==> src/rtl/l2_norm_datapath.sv <==
// Arithmetic core of the L2-norm block: a combinational 8-lane squarer/adder and a
// sequential Newton-iteration integer square root with start/done/available handshake.
module l2_norm_datapath (
  input  logic          clock,
  input  logic          reset,
  input  logic [63:0]   data_in,
  output logic [127:0]  squares_out,
  output logic [31:0]   sum_out,
  input  logic [31:0]   sqrt_in,
  input  logic          start,
  output logic [31:0]   sqrt_out,
  output logic          done,
  output logic          available
);

  localparam logic [2:0] ST_IDLE = 3'd0;
  localparam logic [2:0] ST_INIT = 3'd1;
  localparam logic [2:0] ST_DIV  = 3'd2;
  localparam logic [2:0] ST_UPD  = 3'd3;
  localparam logic [2:0] ST_DONE = 3'd4;

  function automatic logic [4:0] msb_index(input logic [31:0] v);
    logic [4:0] idx;
    idx = 5'd0;
    for (int i = 0; i < 32; i++) begin
      idx = v[i] ? 5'(i) : idx;
    end
    return idx;
  endfunction

  logic [15:0] sq_s [8];
  logic [31:0] sum_s;

  // Lane squares and their sum; 8 * 0xFE01 fits well inside 32 bits.
  always_comb begin
    sum_s       = 32'd0;
    squares_out = 128'd0;
    for (int i = 0; i < 8; i++) begin
      sq_s[i] = {8'd0, data_in[8*i +: 8]} * {8'd0, data_in[8*i +: 8]};
      squares_out[16*i +: 16] = sq_s[i];
      sum_s = sum_s + {16'd0, sq_s[i]};
    end
  end

  assign sum_out = sum_s;

  logic [2:0]  state_q, state_d;
  logic [31:0] n_q, n_d;
  logic [31:0] x_q, x_d;
  logic [31:0] rem_q, rem_d;
  logic [31:0] quo_q, quo_d;
  logic [4:0]  cnt_q, cnt_d;
  logic [31:0] sqrt_q, sqrt_d;
  logic        done_q, done_d;
  logic        avail_q, avail_d;

  logic [32:0] trial_s;
  logic [32:0] xn_s;
  logic [4:0]  msb_s;
  logic [31:0] x_init_s;

  assign trial_s  = {rem_q, quo_q[31]} - {1'b0, x_q};
  assign xn_s     = ({1'b0, x_q} + {1'b0, quo_q}) >> 1;
  assign msb_s    = msb_index(n_q);
  // Power of two at or above sqrt(n): 2^(floor(msb/2)+1).
  assign x_init_s = 32'd1 << ({1'b0, msb_s[4:1]} + 5'd1);

  // Square-root FSM next state: latch, seed, restoring divide, Newton update.
  always_comb begin
    state_d = state_q;
    n_d     = n_q;
    x_d     = x_q;
    rem_d   = rem_q;
    quo_d   = quo_q;
    cnt_d   = cnt_q;
    sqrt_d  = sqrt_q;
    case (state_q)
      ST_IDLE: begin
        if (start) begin
          n_d     = sqrt_in;
          state_d = ST_INIT;
        end else begin
          state_d = ST_IDLE;
        end
      end
      ST_INIT: begin
        if (n_q == 32'd0) begin
          sqrt_d  = 32'd0;
          state_d = ST_DONE;
        end else begin
          x_d     = x_init_s;
          rem_d   = 32'd0;
          quo_d   = n_q;
          cnt_d   = 5'd0;
          state_d = ST_DIV;
        end
      end
      ST_DIV: begin
        // Remainder stays below x (<= 65536), so 32 bits never overflow here.
        if (!trial_s[32]) begin
          rem_d = trial_s[31:0];
          quo_d = {quo_q[30:0], 1'b1};
        end else begin
          rem_d = {rem_q[30:0], quo_q[31]};
          quo_d = {quo_q[30:0], 1'b0};
        end
        if (cnt_q == 5'd31) begin
          state_d = ST_UPD;
        end else begin
          cnt_d = cnt_q + 5'd1;
        end
      end
      ST_UPD: begin
        if (xn_s >= {1'b0, x_q}) begin
          sqrt_d  = x_q;
          state_d = ST_DONE;
        end else begin
          x_d     = xn_s[31:0];
          rem_d   = 32'd0;
          quo_d   = n_q;
          cnt_d   = 5'd0;
          state_d = ST_DIV;
        end
      end
      ST_DONE: begin
        if (!start) begin
          state_d = ST_IDLE;
        end else begin
          state_d = ST_DONE;
        end
      end
      default: begin
        state_d = ST_IDLE;
      end
    endcase
    done_d  = (state_d == ST_DONE);
    avail_d = (state_d == ST_IDLE);
  end

  // State and output registers with synchronous reset.
  always_ff @(posedge clock) begin
    if (reset) begin
      state_q <= ST_IDLE;
      n_q     <= 32'd0;
      x_q     <= 32'd0;
      rem_q   <= 32'd0;
      quo_q   <= 32'd0;
      cnt_q   <= 5'd0;
      sqrt_q  <= 32'd0;
      done_q  <= 1'b0;
      avail_q <= 1'b1;
    end else begin
      state_q <= state_d;
      n_q     <= n_d;
      x_q     <= x_d;
      rem_q   <= rem_d;
      quo_q   <= quo_d;
      cnt_q   <= cnt_d;
      sqrt_q  <= sqrt_d;
      done_q  <= done_d;
      avail_q <= avail_d;
    end
  end

  assign sqrt_out  = sqrt_q;
  assign done      = done_q;
  assign available = avail_q;

endmodule

==> config.mk <==
export PLATFORM = asap7
export DESIGN_NAME = l2_norm_datapath
export DESIGN_NICKNAME = d
export VERILOG_FILES = /design/src/rtl/l2_norm_datapath.sv
export SDC_FILE = /design/constraint.sdc
export NUM_CORES = 1
export LEC_CHECK = 0
export BUFFER_PORTS_ARGS = -buffer_cell BUFx2_ASAP7_75t_R
export CORE_MARGIN = 3
export CORE_UTILIZATION = 28
export CORNER = TC
export DETAILED_ROUTE_END_ITERATION = 6
export PLACE_DENSITY = 0.55
export SETUP_SLACK_MARGIN = 2.0
export SYNTH_ARGS = -nofsm -noshare
export SYNTH_HDL_FRONTEND = slang
export SYNTH_SLANG_ARGS = --single-unit
export TNS_END_PERCENT = 10
==> constraint.sdc <==
# times in ps, capacitances in fF
create_clock -name clock -period 2190 [get_ports clock]
set_clock_uncertainty 15 [all_clocks]
set_input_delay 0 -clock clock [delete_from_list [all_inputs] [get_ports clock]]
set_output_delay 0 -clock clock [all_outputs]
set_load 2 [all_outputs]
* Word-level counts from Yosys, hierarchy flattened *
Index checks and enable logic that the tools add are counted.

storage, ports and cells
  flip-flop bits (word level) = 170
  input bits = 99
  output and inout bits = 194

operators by class
  add/sub/neg operators = 11
  multiply operators = 8
  order comparisons = 1
  equality and inequality tests = 11
  shifts and indexed selects = 1
  muxes and demuxes = 55
  reductions and logical operators = 10

operators with widths
  cell                  number
  $mux 32               9
  $pmux 32 s3           2
  $mul 8x8->16          8
  $pmux 32 s2           2
  $mux 5                19
  $add 32x32->33        1
  $sub 33x32->33        1
  $ge 32x32->1          1
  $logic_not 32->1      1
  $mux 4                8
  $shl 1x5->32 const A  1
  $mux 3                8
  $add 22x16->23        1
  $add 21x16->22        1
  $add 20x16->21        1
  $add 19x16->20        1
  $add 18x16->19        1
  $add 17x16->18        1
  $add 16x16->17        1
  $pmux 3 s5            1
  $pmux 5 s3            1
  $ne 2x2->1 const B    5
  $reduce_and 3->1      3
  $eq 3x2->1 const B    2
  other kinds (12)      17

* Depth between registers and ports, before layout *
Gate-level depths: netlist (run 1).

  depth after elaboration = 35
  mapped depth = 35
  gate-level depth less buffers = 32

* Least setup slack after synthesis (run 1) *
OpenSTA, ideal clock, no wires.

  kind = input to output
  start = in data_in[18]
  end = out sum_out[17]
  data arrival time = 1112.6 ps
  setup slack = 1062.4 ps
  stages = 29
  buffers on the path = 2
  cells stage by stage = BUFx2 > BUFx2 > AND2x2 > INVx1 > FAx1 > FAx1 > INVx1 > FAx1 > INVx1 > FAx1 > FAx1 > FAx1 > INVx1 > FAx1 > INVx1 > FAx1 > INVx1 > FAx1 > INVx1 > FAx1 > MAJx2 > MAJx2 > MAJx2 > MAJx2 > MAJx2 > MAJx2 > MAJx2 > MAJx2 > XNOR2x2

between the ends
  cells in the longest elaborated chain, start to end = 7

RTL lines
  what                       line  RTL
  start, declared            6     input logic [63:0] data_in,
  $mul 8x8->16               39    sq_s[i] = {8'd0, data_in[8*i +: 8]} * {8'd0, data_in[8*i +: 8]};
  named net squares_out[40]  7     output logic [127:0] squares_out,
  $add 17x16->18             41    sum_s = sum_s + {16'd0, sq_s[i]};
  $add 18x16->19             41
  $add 19x16->20             41
  $add 20x16->21             41
  $add 21x16->22             41
  $add 22x16->23             41
  end, declared              8     output logic [31:0] sum_out,

The timed path passes the listed nets, and every way through them passes these cells.

* Worst setup path in the final report (run 1) *
  start = in data_in[19]
  end = out sum_out[17]

between the ends
  cells in the longest elaborated chain, start to end = 7

RTL lines
  what            line
  $mul 8x8->16    39
  $add 17x16->18  41
  $add 18x16->19  41
  $add 19x16->20  41
  $add 20x16->21  41
  $add 21x16->22  41
  $add 22x16->23  41

Every way passes these cells.

==> results of run 1 <==
==> metrics by stage <==
| stage | util [%] | cell area (um^2) | cells | hold WS (ps) | worst slack [ps] |
|---|---|---|---|---|---|
| after floorplan | - | 373 | 3216 | 1.67 | 1062 |
| after global placement | 29.2 | 384 | 3582 | 20.9 | 1011 |
| after detailed placement | 29.2 | 384 | 3582 | 21.0 | 994 |
| after CTS | 30.8 | 405 | 3779 | 0.0736 | 994 |
| after global routing | 30.8 | 405 | 3779 | 1.57 | 940 |
| final | 30.8 | 405 | 3779 | 4.54 | 990 |
==> cell families (layout without fill, tap and decap cells) <==
family,count (synthesis),in the layout,share of synthesized area (%)
simple gates,834,834,20.2
buf+inv,733,960,10.8
compound gates,707,707,22.3
fa+ha+maj,381,381,17.4
xor+xnor,371,371,16.0
flops,169,169,13.2
other cells,1,21,0.0117
==> placed cells by master (no fill, tap or decap), types with 123 or more instances in the layout <==
| master | synthesis | final |
|---|---|---|
| FAx1_ASAP7_75t_R | 203 | 203 |
| AO21x1_ASAP7_75t_R | 146 | 146 |
| XNOR2x2_ASAP7_75t_R | 261 | 261 |
| BUFx2_ASAP7_75t_R | 233 | 435 |
| MAJx2_ASAP7_75t_R | 178 | 178 |
| OA21x2_ASAP7_75t_R | 123 | 123 |
| INVx1_ASAP7_75t_R | 482 | 481 |
| OA211x2_ASAP7_75t_R | 133 | 133 |
| NAND2x1_ASAP7_75t_R | 201 | 201 |
| AND2x2_ASAP7_75t_R | 227 | 227 |
| DFFHQNx1_ASAP7_75t_R | 169 | 169 |
==> timing repair <==
action	4_1_cts	5_1_grt
hold buffers	165	0
endpoints found under the hold margin	51	0
setup endpoints to repair	0	0
==> Yosys cell counts (102+ instances only) <==
| master | count | area (um^2) |
|---|---|---|
| MAJx2_ASAP7_75t_R | 178 | 23.4 |
| OA211x2_ASAP7_75t_R | 133 | 15.5 |
| XNOR2x2_ASAP7_75t_R | 261 | 41.9 |
| AND2x2_ASAP7_75t_R | 227 | 19.9 |
| DFFHQNx1_ASAP7_75t_R | 169 | 49.3 |
| BUFx2_ASAP7_75t_R | 233 | 17.0 |
| INVx1_ASAP7_75t_R | 482 | 21.1 |
| OA21x2_ASAP7_75t_R | 123 | 12.6 |
| AO21x1_ASAP7_75t_R | 146 | 12.8 |
| NAND2x1_ASAP7_75t_R | 201 | 17.6 |
| FAx1_ASAP7_75t_R | 203 | 41.4 |
| XOR2x2_ASAP7_75t_R | 107 | 17.2 |
| AND3x1_ASAP7_75t_R | 102 | 8.92 |
==> metal layers <==
metal / share of wire [%] / wire [um] / vias to the layer above / track usage, %
M7: 0 / 0 / - / 0
M6: 0 / 0 / 0 / 0
M5: 3.3 / 329 / 0 / 1.44
M4: 8.3 / 832 / 227 / 1.95
M3: 46 / 4610 / 1282 / 12.2
M2: 42 / 4230 / 15900 / 15.8
M1: - / - / 10600 / -
==> registers in the layout, indices dropped and copies added, names as in the netlist <==
name       count
quo_q         32
x_q           32
n_q           32
state_q        3
available      1
sqrt_out      32
cnt_q          5
rem_q         32
==> layout make-up <==
class	instances	area share, %
tap	336	2.42
sequential	169	12.2
tie	21	0.227
inverter	482	5.21
timing repair buffer	446	8.07
clock inverter	10	0.428
multi-input combinational	2293	69.8
clock buffer	22	1.69
==> worst reg2reg max path, stage by stage (launching register included) <==
cell,delay [ps]
DFFHQNx1_ASAP7_75t_R,77
OR2x2_ASAP7_75t_R,36
FAx1_ASAP7_75t_R,43
FAx1_ASAP7_75t_R,45
MAJx2_ASAP7_75t_R,40
OA21x2_ASAP7_75t_R,27
OR4x1_ASAP7_75t_R,41
AO32x1_ASAP7_75t_R,42
OA21x2_ASAP7_75t_R,33
OA21x2_ASAP7_75t_R,29
OA211x2_ASAP7_75t_R,35
XNOR2x1_ASAP7_75t_R,30
XNOR2x1_ASAP7_75t_R,27
OR5x1_ASAP7_75t_R,46
OR4x1_ASAP7_75t_R,37
OA211x2_ASAP7_75t_R,42
OA21x2_ASAP7_75t_R,64
NAND2x1_ASAP7_75t_R,123
BUFx3_ASAP7_75t_R,74
AOI211x1_ASAP7_75t_R,82
==> worst max-delay path by stage <==
stage | start | to | cells past startpoint
floorplan | data_in[18] | sum_out[17] | 29
global placement | data_in[19] | sum_out[17] | 29
detailed placement | data_in[19] | sum_out[17] | 29
CTS | data_in[19] | sum_out[17] | 29
global route | data_in[19] | sum_out[17] | 29
finish | data_in[19] | sum_out[17] | 29
==> metrics.txt, run 1 <==
status=finished clean; largest fanout on the critical path=19; flop-to-flop setup slack=1188 ps; worst slew margin relative to its limit=23.8%; Min-Delay Path Class=in -> reg; endpoint kind of the worst setup timing path=output pin; Post-CTS Setup Inserts=0; endpoint of the lowest-slack register-to-register path=quo_q[8]$_SDFFE_PP0P_; sequential cell area fraction in the yosys report=13.2%; Num CTS Buffers=17; final routed DRC violation total=0; total die area=0.00180 mm^2; hold path start=sqrt_in[23]; Reg clk slew, reported paths=14 ps; per-cell routed wire length=2.65 um; Clk Latency, worst-skew pair=84 ps; worst hold path depth=6; Post-Route Setup TNS=0 ps; Nets=3732; kind of cell adding the most delay to the critical path=adder cells; setup repair after global routing missed its margin=false; Worst Path Buf+Inv=9; Endpoint, Worst Hold=n_q[23]$_SDFFE_PP0P_; total wire length=10000 um; Hold Violations, Final=0; Seq. cell area=49.3 um^2; global-route wire length before repair=14800 um; number of antenna repair diodes=0; number of global-route vias before repair=25.2k; area of the multi-input gates=283 um^2; total gr overflow=0; Layout fillers=6235; Iter 0 DRT Violations=704; cell type with the highest occurrence count on the critical path=FAx1_ASAP7_75t_R; data arrival time of the critical path=1185 ps; starting density of the core=28.3%; Crit Path Category=in -> out; reg2reg path depth=19; post-synthesis average cell area=0.117 um^2; number of gates resized after CTS=0; overall via count from detail_route=28.0k; worst endpoint required time=2175 ps; maximum clock frequency=833 MHz; Core Box Area=0.00132 mm^2; GP Congestion=0.602; Final Critical Period=1200 ps; CTS tree=done; Port Buffer Count=271; Die Ht=42.5 um; share of final-layout standard cells stronger than drive strength 1=46.9%; prevailing post-synth register cell=DFFHQNx1_ASAP7_75t_R; Layout Area Growth over Synthesis=8.79%; Synthesis Warnings=1; number of nets with antenna violations after routing=0; final clock period utilization by the worst path=54.8%; iteration count of the initial detailed-routing pass=4; number of rows created at floorplan=134; largest incremental delay on the critical path=104 ps; Vias/cell=7.41; GRT Total Usage=6.45%; number of setup violations in the final report=0; horizontal die dimension=42.5 um; count of cell types in the netlist=45; reg-to-reg critical path startpoint=x_q[0]$_SDFFE_PP0P_; number of pins with negative max-slew slack in the final report=0; sort of element at the start of the critical path=primary input; pin count of the biggest net entering global routing=78; clock root buffer=BUFx8_ASAP7_75t_R; final HPWL from detailed placement=8220 um; #FFs+latches synth=169; cell count after synthesis=3196; number of top-level pins=293; max-capacitance violation count=0; cell area after synthesis=372 um^2; standard cell with the maximum stage delay on the critical path=FAx1_ASAP7_75t_R; Tightest Pin Transition=244 ps; H-tree depth=4; clk buf depth=2; share of async-settable or async-resettable flops after synthesis=0%; number of sinks on the clock net=169
Power of run 1 is not shown: default switching activity piles up to over one toggle a cycle in this logic, so the estimate is an artifact.
==> inputs of run 2 (changes only) <==
==> constraint.sdc (replaced) <==
# times in ps, capacitances in fF
create_clock -name clock -period 1230 [get_ports clock]
set_clock_uncertainty 15 [all_clocks]
set_input_delay 0 -clock clock [delete_from_list [all_inputs] [get_ports clock]]
set_output_delay 0 -clock clock [all_outputs]
set_load 2 [all_outputs]
==> run 2 against run 1 <==
  * Final area up 0.14%
  * Via count increased by 0.87%
  * Sequential share of layout area barely moved
  * Utilization about the same
  * First-iteration DRC count down 9.7%
  * Cell count grew 0.40%
  * Non-clock buffer count increased by 15
  * Critical path depth is 5 higher
  * Register-to-register slack got worse by 860 ps
  * Flip-flop and latch count unchanged
  * Worst setup slack got worse by 930 ps
  * Critical path type unchanged
  * Critical endpoint unchanged
==> metrics.txt, run 2 (synthesis gave the netlist of run 1 again) <==
final clock period utilization by the worst path=95.4%; number of sinks on the clock net=169; number of global-route vias before repair=25.3k; overall via count from detail_route=28.2k; Reg clk slew, reported paths=13 ps; Hold Violations, Final=0; Vias/cell=7.45; per-cell routed wire length=2.65 um; Tightest Pin Transition=286 ps; Clk Latency, worst-skew pair=89 ps; final cell area excluding filler cells=406 um^2; number of top-level pins=293; Die Ht=42.5 um; worst hold path depth=6; pin count of the biggest net entering global routing=78; setup repair after global routing missed its margin=true; number of rows created at floorplan=134; Layout Area Growth over Synthesis=8.94%; number of pins with negative max-slew slack in the final report=0; highest-count cells in the layout ignoring fill and taps=481 x INVx1_ASAP7_75t_R, 421 x BUFx2_ASAP7_75t_R, 261 x XNOR2x2_ASAP7_75t_R; cell type with the highest occurrence count on the critical path=FAx1_ASAP7_75t_R; flop-to-flop setup slack=324 ps; Min-Delay Path Class=in -> reg; area post-placement=387 um^2; hold path start=sqrt_in[12]; sort of element at the start of the critical path=primary input; data arrival time of the critical path=1158 ps; M3 WL=4590 um; H-tree depth=4; maximum clock frequency=852 MHz; standard cell with the maximum stage delay on the critical path=FAx1_ASAP7_75t_R; total instance count after detailed placement=3610; worst endpoint required time=1215 ps; Nets=3747; iteration count of the initial detailed-routing pass=4; number of nets with antenna violations after routing=0; share of final-layout standard cells stronger than drive strength 1=47.1%; most common cell after layout, fill and taps aside=INVx1_ASAP7_75t_R; final HPWL from detailed placement=8290 um; worst slew margin relative to its limit=10.6%; GRT Total Usage=6.52%; endpoint of the lowest-slack register-to-register path=quo_q[6]$_SDFFE_PP0P_; max-capacitance violation count=0; Endpoint, Worst Hold=n_q[12]$_SDFFE_PP0P_; Iter 0 DRT Violations=636; global-route wire length before repair=15000 um; largest fanout on the critical path=14; Core Box Area=0.00132 mm^2; total wire length=10100 um; CTS tree=done; starting density of the core=28.3%; endpoint kind of the worst setup timing path=output pin; status=finished clean; final routed DRC violation total=0; GP Congestion=0.606; Final Instance Count excl. Fillers=3794; M2 layer wirelength in the final routing=4300 um; number of antenna repair diodes=0; reg-to-reg critical path startpoint=x_q[0]$_SDFFE_PP0P_; clock root buffer=BUFx8_ASAP7_75t_R; horizontal die dimension=42.5 um; Num CTS Buffers=17; largest incremental delay on the critical path=95 ps; number of setup violations in the final report=0; Final Critical Period=1173 ps; Port Buffer Count=271; total gr overflow=0; clk buf depth=2; total die area=0.00180 mm^2; Post-Route Setup TNS=0 ps; Crit Path Category=in -> out; M4 Wirelength=836 um; reg2reg path depth=19
## run 2: worst max path at each step
stage           startpoint           to  slack (ps)  cells after the start
2_1_floorplan  data_in[18]  sum_out[17]         102                     29
3_3_place_gp   data_in[21]  sum_out[17]          52                     29
3_5_place_dp   data_in[21]  sum_out[17]          52                     29
4_1_cts        data_in[21]  sum_out[17]          51                     29
5_1_grt        data_in[21]  sum_out[17]         0.8                     30
6_report        data_in[8]  sum_out[17]          57                     34
## run 2: cell type report
| type | count | area (um^2) |
|---|---|---|
| Timing Repair Buffer | 461 | 34.2 |
| Clock inverter | 10 | 1.15 |
| Tap cell | 336 | 9.80 |
| Fill cell | 6284 | 911 |
| Sequential cell | 169 | 49.3 |
| Clock buffer | 22 | 6.49 |
| Inverter | 482 | 21.1 |
| Multi-Input combinational cell | 2293 | 283 |
| Tie cell | 21 | 0.919 |
## run 2: critical path: cells and delay by family
kind / cells / cell delay [ps]
adder cells (fa/ha/maj): 18 / 757
AO/OA/AOI/OAI: 3 / 59
buffers and inverters: 10 / 218
XOR/XNOR: 2 / 76
AND/OR/NAND/NOR: 1 / 38
## run 2: metal layers
metal  share of wire [%]  vias up  track usage (%)
M7                     0        -                0
M6                     0        0                0
M5                   3.3        0             1.43
M4                   8.3      239             1.87
M3                    46     1304             12.2
M2                    43    16100             16.2
M1                     -    10600                -
## run 2: metrics by stage
step	hold slack (ps)	setup WS [ps]	util, %
floorplan	1.67	102	-
global placement	20.9	51.8	29.4
detailed placement	21.0	52.1	29.4
CTS	0.0934	51.1	30.8
global route	1.87	0.832	30.8
finish	6.44	56.9	30.8
## run 2: timing repair
action,CTS,global route
hold buffers,150,0
setup buffers,0,2
hold endpoints to repair,50,0
endpoints found under the setup margin,0,2
gates resized for setup,0,0
Power of run 2 is left out for the same reason.
==> inputs of run 3 (changes only) <==
--- a/config.mk
+++ b/config.mk
@@ -7,10 +7,11 @@
 export LEC_CHECK = 0
 export BUFFER_PORTS_ARGS = -buffer_cell BUFx2_ASAP7_75t_R
 export CORE_MARGIN = 3
-export CORE_UTILIZATION = 28
+export CORE_UTILIZATION = 32
 export CORNER = TC
+export CTS_BUF_LIST = BUFx8_ASAP7_75t_R
 export DETAILED_ROUTE_END_ITERATION = 6
-export PLACE_DENSITY = 0.55
+export PLACE_DENSITY = 0.6
 export SETUP_SLACK_MARGIN = 2.0
 export SYNTH_ARGS = -nofsm -noshare
 export SYNTH_HDL_FRONTEND = slang
==> run 3 against run 2 <==
  * Global-route usage increased by 0.61 points
  * Worst setup slack lost 6.3 ps
  * Die area down 11%
  * Critical path depth fell by 5
==> metrics.txt, run 3 (synthesis gave the netlist of run 1 again) <==
status=finished clean; setup repair after global routing missed its margin=false; number of sinks on the clock net=169; number of gates resized after CTS=0; number of pins with negative max-slew slack in the final report=0; flop-to-flop setup slack=309 ps; Die Ht=40.1 um; total wire length=9860 um; per-cell routed wire length=2.63 um; Post-Route Setup TNS=0 ps; starting density of the core=32.4%; clock root buffer=BUFx8_ASAP7_75t_R; data arrival time of the critical path=1164 ps; largest incremental delay on the critical path=81 ps; Iter 0 DRT Violations=709; number of global-route vias before repair=25.2k; largest fanout on the critical path=19; final clock period utilization by the worst path=95.9%; Tightest Pin Transition=230 ps; Core Box Area=0.00115 mm^2; Crit Path Category=in -> out; H-tree depth=4; highest-count cells in the layout ignoring fill and taps=483 x INVx1_ASAP7_75t_R, 403 x BUFx2_ASAP7_75t_R, 261 x XNOR2x2_ASAP7_75t_R; M3 WL=4560 um; worst endpoint required time=1215 ps; number of top-level pins=293; maximum clock frequency=848 MHz; M2 layer wirelength in the final routing=3820 um; CTS tree=done; most common cell after layout, fill and taps aside=INVx1_ASAP7_75t_R; Vias/cell=7.57; Layout fillers=5464; GP Congestion=0.598; Reg clk slew, reported paths=18 ps; M4 Wirelength=1110 um; Min-Delay Path Class=in -> reg; number of antenna repair diodes=0; horizontal die dimension=40.1 um; Nets=3724; GRT Total Usage=7.13%; Final Instance Count excl. Fillers=3748; number of setup violations in the final report=0; overall via count from detail_route=28.4k; Hold Violations, Final=0; Layout Area Growth over Synthesis=7.53%; share of final-layout standard cells stronger than drive strength 1=46.7%; Clk Latency, worst-skew pair=69 ps; final routed DRC violation total=0; number of nets with antenna violations after routing=0; endpoint kind of the worst setup timing path=output pin; pin count of the biggest net entering global routing=64; total instance count after detailed placement=3580; clk buf depth=2; total die area=0.00161 mm^2; reg2reg path depth=19; sort of element at the start of the critical path=primary input; Port Buffer Count=271; total gr overflow=0; worst slack at placement=33.5 ps; max-capacitance violation count=0; number of rows created at floorplan=125; iteration count of the initial detailed-routing pass=4; worst-case setup margin in the final layout=50.7 ps; global-route wire length before repair=14700 um; worst slew margin relative to its limit=28.2%; standard cell with the maximum stage delay on the critical path=FAx1_ASAP7_75t_R; worst hold path depth=5; Final Critical Period=1179 ps; Num CTS Buffers=17; final HPWL from detailed placement=8050 um; cell type with the highest occurrence count on the critical path=FAx1_ASAP7_75t_R
==> run 3: timing repair <==
action / CTS / global route
hold buffers: 133 / 0
setup buffers: 0 / 3
setup endpoints to repair: 0 / 2
endpoints found under the hold margin: 50 / 0
==> run 3: worst paths after layout <==
check | startpoint | endpoint
setup / recovery | data_in[20] | sum_out[17]
hold / removal | sqrt_in[24] | n_q[24]$_SDFFE_PP0P_
hold reg to reg | quo_q[0]$_SDFFE_PP0P_ | quo_q[0]$_SDFFE_PP0P_
setup reg to reg | x_q[0]$_SDFFE_PP0P_ | sqrt_out[3]$_SDFFE_PP0P_
==> run 3: metal layers <==
metal | global-route usage [%] | part of all wire, %
M2 | 16.8 | 39
M3 | 13.6 | 46
M4 | 2.59 | 11
M5 | 1.60 | 3.7
M6 | 0 | 0.010
M7 | 0 | 0
==> run 3: stage by stage <==
| stage | util [%] | area, um^2 | hold WS (ps) |
|---|---|---|---|
| after floorplan | - | 373 | 1.67 |
| after global placement | 33.5 | 386 | 20.9 |
| after detailed placement | 33.5 | 386 | 21.0 |
| after CTS | 34.8 | 400 | 0.0531 |
| after global routing | 34.8 | 400 | 1.32 |
| final | 34.8 | 400 | 5.69 |
==> run 3: area by class of cell <==
class	count	area, um^2	share of cell area, %
tie	21	0.919	0.229
inverter	482	21.1	5.27
tap	313	9.13	2.28
clock inverter	14	1.65	0.411
timing repair buffer	438	32.4	8.10
multi-input combinational	2293	283	70.6
sequential	169	49.3	12.3
clock buffer	18	3.15	0.787
==> run 3: worst max-delay path: cells and delay by family <==
kind                       cells  cell delay [ps]
xor gates and xnor gates       1               34
adders and majority gates     18              833
buffers and inverters         10              287
Power of run 3 is left out for the same reason.
